<file path="config.mk">
export PLATFORM = asap7
export DESIGN_NAME = dispense_request_ctrl
export DESIGN_NICKNAME = d
export VERILOG_FILES = /design/src/rtl/dispense_request_ctrl.sv
export SDC_FILE = /design/constraint.sdc
export NUM_CORES = 1
export LEC_CHECK = 0
export BUFFER_PORTS_ARGS = -buffer_cell BUFx4_ASAP7_75t_R
export CORE_MARGIN = 2
export CORE_UTILIZATION = 50
export CORNER = TC
export CTS_CLUSTER_DIAMETER = 8
export CTS_CLUSTER_SIZE = 10
export DETAILED_ROUTE_END_ITERATION = 12
export PLACE_DENSITY = 0.72
export SLEW_MARGIN = 40
export SYNTH_ARGS = -nofsm -noshare
export SYNTH_HDL_FRONTEND = slang
export SYNTH_SLANG_ARGS = --single-unit
</file>
<file path="constraint.sdc">
# times in ps, capacitances in fF
create_clock -name clk1 -period 260 [get_ports clk1]
set_input_delay 26 -clock clk1 [delete_from_list [all_inputs] [get_ports clk1]]
set_output_delay 26 -clock clk1 [all_outputs]
set_load 10 [all_outputs]
</file>
<file path="src/rtl/dispense_request_ctrl.sv">
// Purchase front end: synchronises and debounces the customer button, then issues one
// inventory reduce pulse per accepted sale, runs the motor and flashes the sold-out LED.
module dispense_request_ctrl #(
   parameter int DEBOUNCE_CYCLES = 4,
   parameter int DISPENSE_CYCLES = 8,
   parameter int DENY_CYCLES     = 4,
   parameter int CNT_W           = 4
) (
   input  logic       clk1,
   input  logic       reset1,
   input  logic       btnRaw,
   input  logic       stockAvail,
   output logic       redInventario,
   output logic       motorOn,
   output logic       denyLed,
   output logic       busy,
   output logic [7:0] saleCount
);

   typedef enum logic [1:0] {
      IDLE         = 2'd0,
      DISPENSE     = 2'd1,
      DENY         = 2'd2,
      WAIT_RELEASE = 2'd3
   } state_t;

   localparam logic [CNT_W-1:0] DB_LAST   = CNT_W'(DEBOUNCE_CYCLES - 1);
   localparam logic [CNT_W-1:0] DISP_LAST = CNT_W'(DISPENSE_CYCLES - 1);
   localparam logic [CNT_W-1:0] DENY_LAST = CNT_W'(DENY_CYCLES - 1);

   logic             s1, s2;
   logic             btn_stable, btn_prev;
   logic [CNT_W-1:0] db_cnt;
   logic             press;

   state_t           state, state_nxt;
   logic [CNT_W-1:0] timer, timer_nxt;
   logic             accept;
   logic             red_nxt, motor_nxt, deny_nxt, busy_nxt;
   logic [7:0]       sale_nxt;

   // The counter tracks consecutive edges where the synchronised button disagrees
   // with the stable level; any agreeing edge restarts it.
   always_ff @(posedge clk1) begin
      if (reset1) begin
         s1         <= 1'b0;
         s2         <= 1'b0;
         btn_stable <= 1'b0;
         btn_prev   <= 1'b0;
         db_cnt     <= '0;
      end else begin
         s1       <= btnRaw;
         s2       <= s1;
         btn_prev <= btn_stable;
         if (s2 == btn_stable) begin
            db_cnt <= '0;
         end else if (db_cnt == DB_LAST) begin
            btn_stable <= s2;
            db_cnt     <= '0;
         end else begin
            db_cnt <= db_cnt + 1'b1;
         end
      end
   end

   assign press = btn_stable & ~btn_prev;

   always_ff @(posedge clk1) begin
      if (reset1) begin
         state         <= IDLE;
         timer         <= '0;
         redInventario <= 1'b0;
         motorOn       <= 1'b0;
         denyLed       <= 1'b0;
         busy          <= 1'b0;
         saleCount     <= 8'd0;
      end else begin
         state         <= state_nxt;
         timer         <= timer_nxt;
         redInventario <= red_nxt;
         motorOn       <= motor_nxt;
         denyLed       <= deny_nxt;
         busy          <= busy_nxt;
         saleCount     <= sale_nxt;
      end
   end

   always_comb begin
      state_nxt = state;
      timer_nxt = timer;
      case (state)
         IDLE: begin
            if (press) begin
               if (stockAvail) begin
                  state_nxt = DISPENSE;
                  timer_nxt = DISP_LAST;
               end else begin
                  state_nxt = DENY;
                  timer_nxt = DENY_LAST;
               end
            end
         end
         DISPENSE, DENY: begin
            if (timer == '0) state_nxt = WAIT_RELEASE;
            else             timer_nxt = timer - 1'b1;
         end
         WAIT_RELEASE: begin
            // Holding the button parks here, so a held press never repeats.
            if (!btn_stable) state_nxt = IDLE;
         end
         default: state_nxt = IDLE;
      endcase
   end

   // Outputs are registered from the upcoming state so they line up with it.
   always_comb begin
      accept    = (state == IDLE) && press && stockAvail;
      red_nxt   = accept;
      motor_nxt = (state_nxt == DISPENSE);
      deny_nxt  = (state_nxt == DENY);
      busy_nxt  = (state_nxt != IDLE);
      sale_nxt  = saleCount + {7'd0, accept};
   end

endmodule

</file>
==> impl_results.md, run 1 <==
* DRC Markers at 0
* Synthesized area at 17.7 sq um
* Max Clock Skew at 5.71 ps
* Vias/cell at 6.21
* Post-synthesis cell count at 134
* Most frequent cells in the layout: DFFHQNx1 (26), INVx1 (25), BUFx4 (15), AND3x1 (9), AND2x2 (7)
* Total leakage power at 20.6 nW
* Status: complete, no violations
* Clock transition at the registers of the reported paths at approximately 43 ps
* Sequence of cells on the critical path: AND2x2, AND5x1, AND5x1, OA21x2
* HPWL after DPL at between 200 and 250 um
* Die area at 99.0 sq um
* Gates resized, CTS repair at 0
* PwrDens at 8790 mW/mm^2
* Area grow syn2layout at 17.4%
* Post-synthesis sequential area ratio at 0.428
* H-tree depth at 1
* Die X at a little under 10 um
* CTS Hold Bufs at 2
* Global-route wire length before repair at approximately 480 um
* Final setup vio count at 0
* Worst vdd ir at 0.00679 V
* GRT Total Usage at 0.0361
* Drt initial violations at 29
* CP Capture Type: flop
* Core outline area at 33.4 sq um
* Largest net degree at the start of global routing at 19
* Syn Area/Cell at about 0.13 sq um
* CTS Sinks at 26
* FFs w/ async S/R, synth at 0
* Clock Latency Late Sink at a little over 50 ps
* Worst Path Required at 301 ps
* Hold Crit Class: in -> reg
* Crit-path max FO at 4
* Setup bufs post-CTS at 0
* CTS tree: built
* FP Rows at 21
* Crit start category: flop
* Initial core utilization at 0.530
* Max_slew headroom at 0.643
* Ys Warns at 1
* Die span in y at 9.95 um
* Max Clk Rate at 4190 MHz
* Min Hold Slack at 1.78 ps
* Worst-margin pin slew at roughly 110 ps
* Port Buffer Count at 15
* Top FF cell, synth: DFFHQNx1
* Post-layout nets at 159
* Via count at 1217
* Antenna diodes at 0
* Total Wirelength at 288 um
* RSZ-0062 raised after global routing: false
* Cell variety after synth at 30
* Grt total ovfl at 0
* Max-Cap Viols at 0
* I/O pin count at 16
* Final Cycle Share at 0.917
* Worst Setup Path Type: reg -> reg
* TritonCTS Buffers at 3
* Inst Count DP at 190
* Fin util at 0.623
* Min cycle time layout at roughly 240 ps
* Vias in the first global route at 1133
* Max stage delay on crit path at just over 70 ps
* Post-synthesis register bit count at 26
* DR pass1 iterations at 2
* Antenna-violating nets left at 0
* Most common cell after layout, fill and taps aside: DFFHQNx1
* Max Slew Vio Count at 0
* Syn Nets at 138
* Final TNS setup at 0 ps
* Clk Tree Root Cell: BUFx2
* Arrival time worst endpoint at 280 ps
* Slowest-stage cell, CP: DFFHQNx1
* Final Wtd Congestion at between 0.4 and 0.5
* Hold Violations, Final at 0
* Share of cells above drive strength 1 at 0.325
* Post-DR wirelength/cell at between 1 and 1.5 um
* Final cell count without fillers at roughly 200
* CTS Buffer Depth at 2
* CP most frequent cell: AND5x1
==> critical path: cells and delay by family (launching register included) <==
| kind | cells | cell delay (ps) |
|---|---|---|
| and+or+nand+nor | 3 | 133 |
| DFF | 1 | 72 |
| AOI/OAI and AO/OA | 1 | 24 |
==> logic make-up after synthesis <==
logic type / synth area share
xor gates and xnor gates: 0.0453
and+or+nand+nor: 0.286
AOI/OAI and AO/OA: 0.150
DFF: 0.428
buffers and inverters: 0.0906
==> metrics by stage <==
step / power [mW] / area [sq um] / setup slack (ps)
final: 0.183 / 20.8 / 21.6
after global routing: 0.186 / 20.8 / 13.8
after CTS: 0.183 / 20.8 / 20.9
after detailed placement: 0.133 / 20.3 / 24.7
after global placement: 0.133 / 20.3 / 27.7
after floorplan: 0.131 / 17.7 / 4.72
==> cell type report <==
type	instances	area, sq um
clock buffers	4	0.335
fillers	200	12.6
inverters	25	1.09
multi-input cells	78	8.51
flip-flops and latches	26	7.58
well taps	42	1.22
repair buffers	21	2.03
==> state kept, by name (all words and copies together), names as in the netlist <==
register	count
btn_prev	1
btn_stable	1
busy	1
db_cnt	4
denyLed	1
motorOn	1
redInventario	1
s1	1
s2	1
saleCount	8
state	2
timer	4
==> cells in the mapped netlist (all sizes together) (3+ instances only) <==
cell	count	share of area
AND2	7	0.035
AND3	10	0.050
AND4	4	0.023
AO21	4	0.020
BUF	5	0.029
DFFHQN	26	0.43
INV	25	0.062
NAND2	4	0.023
NOR2	6	0.030
OA21	4	0.023
OAI21	3	0.020
OR3	6	0.030
OR4	7	0.041
XNOR2	3	0.027
==> report_power, final <==
part           total [mW]  switching (mW)  leakage, nW  internal, mW
combinational     0.00947         0.00541         14.5       0.00405
sequential          0.119        0.000582         5.70         0.118
clock              0.0544          0.0354        0.341        0.0190
total               0.183          0.0414         20.6         0.141
==> final timing paths <==
| path | start | endpoint | slack (ps) | cells after the start |
|---|---|---|---|---|
| worst max-delay path | state[0] | saleCount[5] | 22 | 4 |
| worst min register to register | s1 | s2 | 49 | 1 |
| worst max register to register | state[0] | saleCount[5] | 22 | 4 |
| worst min-delay path | stockAvail | timer[2] | 2 | 3 |
==> per-layer routing <==
layer | global-route usage | vias up | wire length [um]
M4 | 0.0152 | 16 | 25
M3 | 0.0726 | 70 | 143
M7 | 0 | - | 0
M2 | 0.0775 | 637 | 110
M6 | 0 | 0 | 0
M1 | - | 494 | -
M5 | 0.0100 | 0 | 9
Power figures use the tool's default switching activity.
==> run 2, diff against run 1 <==
--- a/config.mk
+++ b/config.mk
@@ -5,14 +5,14 @@
 export SDC_FILE = /design/constraint.sdc
 export NUM_CORES = 1
 export LEC_CHECK = 0
-export BUFFER_PORTS_ARGS = -buffer_cell BUFx4_ASAP7_75t_R
 export CORE_MARGIN = 2
 export CORE_UTILIZATION = 50
 export CORNER = TC
 export CTS_CLUSTER_DIAMETER = 8
 export CTS_CLUSTER_SIZE = 10
 export DETAILED_ROUTE_END_ITERATION = 12
-export PLACE_DENSITY = 0.72
+export DONT_BUFFER_PORTS = 1
+export PLACE_DENSITY = 0.68
 export SLEW_MARGIN = 40
 export SYNTH_ARGS = -nofsm -noshare
 export SYNTH_HDL_FRONTEND = slang
==> run 2 against run 1 <==
Effect of this change:
- non-clock buffer count down 4
- combinational power decreased by 13%
- sequential share of layout area up 1.3 points
- total power fell by 5.8%
- first-iteration DRC count down 21%
- highest routed layer unchanged
- largest cell class unchanged
==> impl_results.md, run 2 (synthesis results as in run 1) <==
* Grt total ovfl at 0 (unchanged)
* DRC Markers at 0 (unchanged)
* Vias/cell at 6.12 (-1.4%)
* Clock Latency Late Sink at 49 ps (-2 ps)
* Setup bufs post-CTS at 0 (unchanged)
* Drt initial violations at 23 (-21%)
* CTS Sinks at 26 (unchanged)
* RSZ-0062 raised after global routing: false
* Worst slack, placed at 22.5 ps (-2.21 ps)
* Area grow syn2layout at 13.3%
* Worst vdd ir at 0.00688 V (+1.3%)
* I/O pin count at 16 (unchanged)
* H-tree depth at 1 (unchanged)
* Final Wtd Congestion at 0.510 (+2.5%)
* Arrival time worst endpoint at 278 ps (-2 ps)
* Worst hold stages at 2 (-1)
* Die area at 99.0 sq um (unchanged)
* Fin util at 0.601 (-0.0218)
* Antenna diodes at 0 (unchanged)
* Min cycle time layout at 243 ps (+4.43 ps)
* CTS Hold Bufs at 5 (+3)
* Post-DR wirelength/cell at 1.55 um (+5.5%)
* Hold Crit Class: in -> reg
* Worst Setup Path Type: reg -> reg
* Initial core utilization at 0.530 (unchanged)
* Worst Path Required at 295 ps (-6 ps)
* Worst-margin pin slew at 112 ps (-1.81 ps)
* Crit start category: flop
* Reg2Reg Depth at 4 (unchanged)
* Final TNS setup at 0 ps (unchanged)
* Fill cell count at 187 (-6.5%)
* GRT Total Usage at 0.0364 (+0.000280)
* Total Wirelength at 296 um (+2.8%)
* FP Rows at 21 (unchanged)
* Max Slew Vio Count at 0 (unchanged)
* Antenna-violating nets left at 0 (unchanged)
* R2R Setup Slk at 17 ps (-4 ps)
* Crit-path max FO at 9 (+5)
* Die X at 9.95 um (unchanged)
* Max_slew headroom at 0.649 (+0.00565)
* Largest net degree at the start of global routing at 19 (unchanged)
* Port Buffer Count at 0 (-15)
* Final WS setup at 17.2 ps (-4.43 ps)
* Biggest regs: saleCount (8), db_cnt (4), timer (4)
* Most frequent cells in the layout: DFFHQNx1 (26), INVx1 (25), BUFx3 (12), AND3x1 (9), BUFx2 (8)
* TritonCTS Buffers at 3 (unchanged)
* HPWL after DPL at 223 um (+1.8%)
* Die span in y at 9.95 um (unchanged)
* Status: complete, no violations
* Hold Violations, Final at 0 (unchanged)
* Most common cell after layout, fill and taps aside: DFFHQNx1
* Max FFs per register at 8 (unchanged)
* Max-Cap Viols at 0 (unchanged)
* Final setup vio count at 0 (unchanged)
* Clock transition at the registers of the reported paths at 42 ps (about the same)
* Max Clk Rate at 4120 MHz (-1.8%)
* Total leakage power at 19.2 nW (-6.7%)
* Largest Register: saleCount
* CTS tree: built
* Via count at 1169 (-3.9%)
* Share of cells above drive strength 1 at 0.302 (-0.0227)
* Gates resized, CTS repair at 0 (unchanged)
* PwrDens at 8590 mW/mm^2 (-2.3%)
* Post-layout nets at 155 (-2.5%)
* DR pass1 iterations at 2 (unchanged)
* Global-route wire length before repair at 482 um (+0.42%)
* Core outline area at 33.4 sq um (unchanged)
* Clk Tree Root Cell: BUFx2
* CTS Buffer Depth at 2 (unchanged)
* Final Cycle Share at 0.934 (+0.0171)
* Vias in the first global route at 1085 (-4.2%)
* Max Clock Skew at 5.23 ps (-0.483 ps)
* CP Capture Type: flop
==> run 2: path summary, 6_finish.rpt <==
path	end	from
setup reg to reg	saleCount[4]	state[0]
hold / removal	btn_prev	reset1
setup / recovery	saleCount[4]	state[0]
hold reg to reg	s2	s1
==> run 2: metrics by stage <==
| stage | instances | total power [mW] | hold WS (ps) | instance area (sq um) |
|---|---|---|---|---|
| 6_report | 191 | 0.172 | 0.281 | 20.0 |
| 5_1_grt | 191 | 0.176 | 1.18 | 20.0 |
| 4_1_cts | 191 | 0.173 | 0.298 | 20.0 |
| 3_5_place_dp | 183 | 0.130 | 23.7 | 19.5 |
| 3_3_place_gp | 183 | 0.130 | 23.3 | 19.5 |
| 2_1_floorplan | 134 | 0.131 | 32.0 | 17.7 |
==> run 2: worst max-delay path, cell delays in order, from the launching register on <==
cell and delay [ps]:
DFFHQNx1 73, NAND2x2 13, OR5x1 78, OR4x1 48, AOI211x1 16
==> run 2: layout make-up <==
cell class | count | area (sq um) | share of cell area
clock buffers | 3 | 0.219 | 0.0109
inverters | 25 | 1.09 | 0.0545
multi-input cells | 78 | 8.51 | 0.425
flip-flops and latches | 26 | 7.58 | 0.378
well taps | 42 | 1.22 | 0.0611
repair buffers | 17 | 1.41 | 0.0705
==> run 2: layer usage <==
layer  vias to the layer above  global-route usage  wire, um
M1                         485                   -         -
M2                         620              0.0818       120
M3                          56              0.0655       133
M4                           8              0.0180        28
M5                           0              0.0133        14
M6                           0                   0         0
M7                           -                   0         0
==> run 2: where the power goes <==
part / internal [mW] / switching (mW) / total (mW)
combinational: 0.00312 / 0.00510 / 0.00824
clock: 0.0121 / 0.0330 / 0.0451
sequential: 0.118 / 0.000569 / 0.119
total: 0.133 / 0.0387 / 0.172
==> run 3, diff against run 2 <==
--- a/config.mk
+++ b/config.mk
@@ -6,13 +6,13 @@
 export NUM_CORES = 1
 export LEC_CHECK = 0
 export CORE_MARGIN = 2
-export CORE_UTILIZATION = 50
+export CORE_UTILIZATION = 37
 export CORNER = TC
 export CTS_CLUSTER_DIAMETER = 8
 export CTS_CLUSTER_SIZE = 10
 export DETAILED_ROUTE_END_ITERATION = 12
 export DONT_BUFFER_PORTS = 1
-export PLACE_DENSITY = 0.68
+export GPL_TIMING_DRIVEN = 0
 export SLEW_MARGIN = 40
 export SYNTH_ARGS = -nofsm -noshare
 export SYNTH_HDL_FRONTEND = slang
==> constraint.sdc (replaced) <==
# times in ps, capacitances in fF
create_clock -name clk1 -period 260 [get_ports clk1]
set_input_delay 13 -clock clk1 [delete_from_list [all_inputs] [get_ports clk1]]
set_output_delay 13 -clock clk1 [all_outputs]
set_load 10 [all_outputs]
==> run 3 against run 2 <==
Effect of this change:
- critical path depth up 1
- hold slack gained 0.27 ps
- utilization fell by 16 points
- worst setup slack got worse by 9.6 ps
- sequential share of layout area down 0.31 points
- global-route usage shrank 0.54 points
- flip-flop and latch count unchanged
- critical path type unchanged
- combinational power grew 15%
- critical endpoint is now saleCount[5]
- sequential power about the same
- clock-buffer cell count unchanged
- die area up 20%
- clock power rose by 12%
==> impl_results.md, run 3 (synthesis results as in run 1) <==
* Drt initial violations at 41 (+78%)
* H-tree depth at 1 (unchanged)
* GRT M3 Usage at 0.0625 (-0.00306)
* Sequence of cells on the critical path: BUFx6f, AND2x2, AND5x1, AND5x1, OA21x2
* Crit path capture: saleCount[5]
* Share of cells above drive strength 1 at 0.318 (+0.0156)
* Final Cycle Share at 0.971 (+0.0370)
* Antenna diodes at 0 (unchanged)
* Max FFs per register at 8 (unchanged)
* RSZ-0062 raised after global routing: false
* R2R Setup Slk at 8 ps (-10 ps)
* Max Clock Skew at 4.68 ps (-0.552 ps)
* Net Sw Frac at 0.241 (+0.0165)
* Arrival time worst endpoint at 293 ps (+15 ps)
* Die area at 119 sq um (+20%)
* DRC Markers at 0 (unchanged)
* Total leakage power at 18.8 nW (-2.1%)
* FP Rows at 25 (+19%)
* Final Cell Area at 20.3 sq um (+1.0%)
* Vias in the first global route at 1090 (+0.46%)
* Final Wtd Congestion at 0.485 (-4.9%)
* I/O pin count at 16 (unchanged)
* CTS tree: built
* Slowest-stage cell, CP: DFFHQNx1
* Hold Violations, Final at 0 (unchanged)
* Setup crit start: state[0]
* Status: complete, no violations
* Die X at 10.9 um (+9.7%)
* Die span in y at 10.9 um (+9.7%)
* Grt M4 use at 0.0156 (-0.00243)
* Clock share of power at 0.284 (+0.022)
* Grt peak-use layer: M2
* Total Wirelength at 296 um (unchanged)
* Min Hold Slack at 0.546 ps (+0.265 ps)
* Reg2Reg Depth at 5 (+1)
* Max stage delay on crit path at 62 ps (-16 ps)
* Worst-margin pin slew at 120 ps (+8.01 ps)
* CTS Sinks at 26 (unchanged)
* Max Clk Rate at 3960 MHz (-3.8%)
* Biggest regs: saleCount (8), db_cnt (4), timer (4)
* Reg2reg end: saleCount[5]
* Worst Path Required at 301 ps (+6 ps)
* CP most frequent cell: AND5x1
* Worst Setup Path Type: reg -> reg
* Final setup vio count at 0 (unchanged)
* M2 Use GR at 0.0648 (-0.0170)
* Area grow syn2layout at 14.4%
* Most frequent cells in the layout: DFFHQNx1 (25), INVx1 (23), BUFx2 (14), AND3x1 (9), AND2x2 (7)
* CP Capture Type: flop
* Global-route wire length before repair at 494 um (+2.5%)
* Crit start category: flop
* CTS Buffer Depth at 2 (unchanged)
* Fill cell count at 250 (+34%)
* Most common cell after layout, fill and taps aside: DFFHQNx1
* HPWL after DPL at 219 um (-1.7%)
* Initial core utilization at 0.382 (-0.148)
* Crit-path max FO at 7 (-2)
* Switching power at 43.2 uW (+12%)
* Post-DR wirelength/cell at 1.49 um (-3.5%)
* Largest net degree at the start of global routing at 16 (-3)
* Core outline area at 46.3 sq um (+39%)
* Largest Register: saleCount
* Vias/cell at 5.80 (-5.3%)
* Antenna-violating nets left at 0 (unchanged)
* Max-Cap Viols at 0 (unchanged)
* Total power draw at 179 uW (+4.0%)
* Port Buffer Count at 0 (unchanged)
* Clk Tree Root Cell: BUFx2
* Power share of the combinational group at 0.053 (+0.005)
* Pint at 136 uW (+1.8%)
* Final cell count without fillers at 198 (+3.7%)
* TritonCTS Buffers at 3 (unchanged)
* Grt total ovfl at 0 (unchanged)
* Hold Crit Class: in -> reg
* Max_slew headroom at 0.624 (-0.0250)
* DR pass1 iterations at 2 (unchanged)
* Min cycle time layout at 252 ps (+9.61 ps)
* Placed instance area at 19.2 sq um (-1.6%)
* Inst Count DP at 184 (+0.55%)
* Clock transition at the registers of the reported paths at 46 ps (+4 ps)
* Seq pwr share at 0.663 (-0.027)
* GRT Total Usage at 0.0310 (-0.00542)
* Max Slew Vio Count at 0 (unchanged)
* Post-layout nets at 153 (-1.3%)
* Worst r2r src: state[0]
* PwrDens at 8840 mW/mm^2 (+2.9%)
* Clock Latency Late Sink at 51 ps (+2 ps)
* Via count at 1148 (-1.8%)
* Worst vdd ir at 0.00260 V (-62%)
## run 3: metal layers
layer | vias up | wire (um)
M7 | - | 0
M2 | 612 | 121
M1 | 482 | -
M6 | 0 | 0
M5 | 0 | 10
M4 | 11 | 22
M3 | 43 | 141
## run 3: repair_timing
action                                  CTS  global route
endpoints found under the setup margin    1             3
resized for setup                         1             2
hold buffers                              8             0
setup buffers                             0             2
endpoints found under the hold margin    15             0
## run 3: layout make-up
cell class | count | area (sq um) | area share
Inverter | 25 | 1.12 | 0.0554
Buffer | 5 | 0.510 | 0.0252
Tap cell | 50 | 1.46 | 0.0720
Timing Repair Buffer | 10 | 0.758 | 0.0374
Multi-Input combinational cell | 78 | 8.51 | 0.420
Clock inverter | 1 | 0.0729 | 0.00360
Clock buffer | 3 | 0.219 | 0.0108
Sequential cell | 26 | 7.60 | 0.375
## run 3: power by group through the flow
| stage | Sequential, mW | Clock (mW) | Combinational, mW |
|---|---|---|---|
| floorplan | 0.124 | 0 | 0.00674 |
| global placement | 0.124 | 0 | 0.00757 |
| detailed placement | 0.124 | 0 | 0.00761 |
| CTS | 0.119 | 0.0515 | 0.00943 |
| global route | 0.119 | 0.0546 | 0.0100 |
| finish | 0.119 | 0.0507 | 0.00949 |
## run 3: worst max-delay path, delay by kind of cell, from the launching register on
kind                   cells  cell delay [ps]
AO/OA/AOI/OAI              1               26
buffers and inverters      1               23
flip-flops                 1               62
AND/OR/NAND/NOR            3              129
## run 3: worst min path at each step
stage,slack (ps),endpoint,start,depth (start not counted)
after global routing,0.4,motorOn,reset1,3
after global placement,19,s1,btnRaw,1
after floorplan,19,s1,btnRaw,1
final,0.5,db_cnt[2],reset1,3
after CTS,0.2,motorOn,reset1,3
after detailed placement,19,s1,btnRaw,1
## run 3: stage by stage
stage	setup slack (ps)	utilization	setup TNS [ps]
after floorplan	4.72	-	0
after global placement	-7.68	0.414	-7.68
after detailed placement	-8.04	0.414	-8.04
after CTS	2.02	0.433	0
after global routing	0.0307	0.437	0
final	7.55	0.437	0
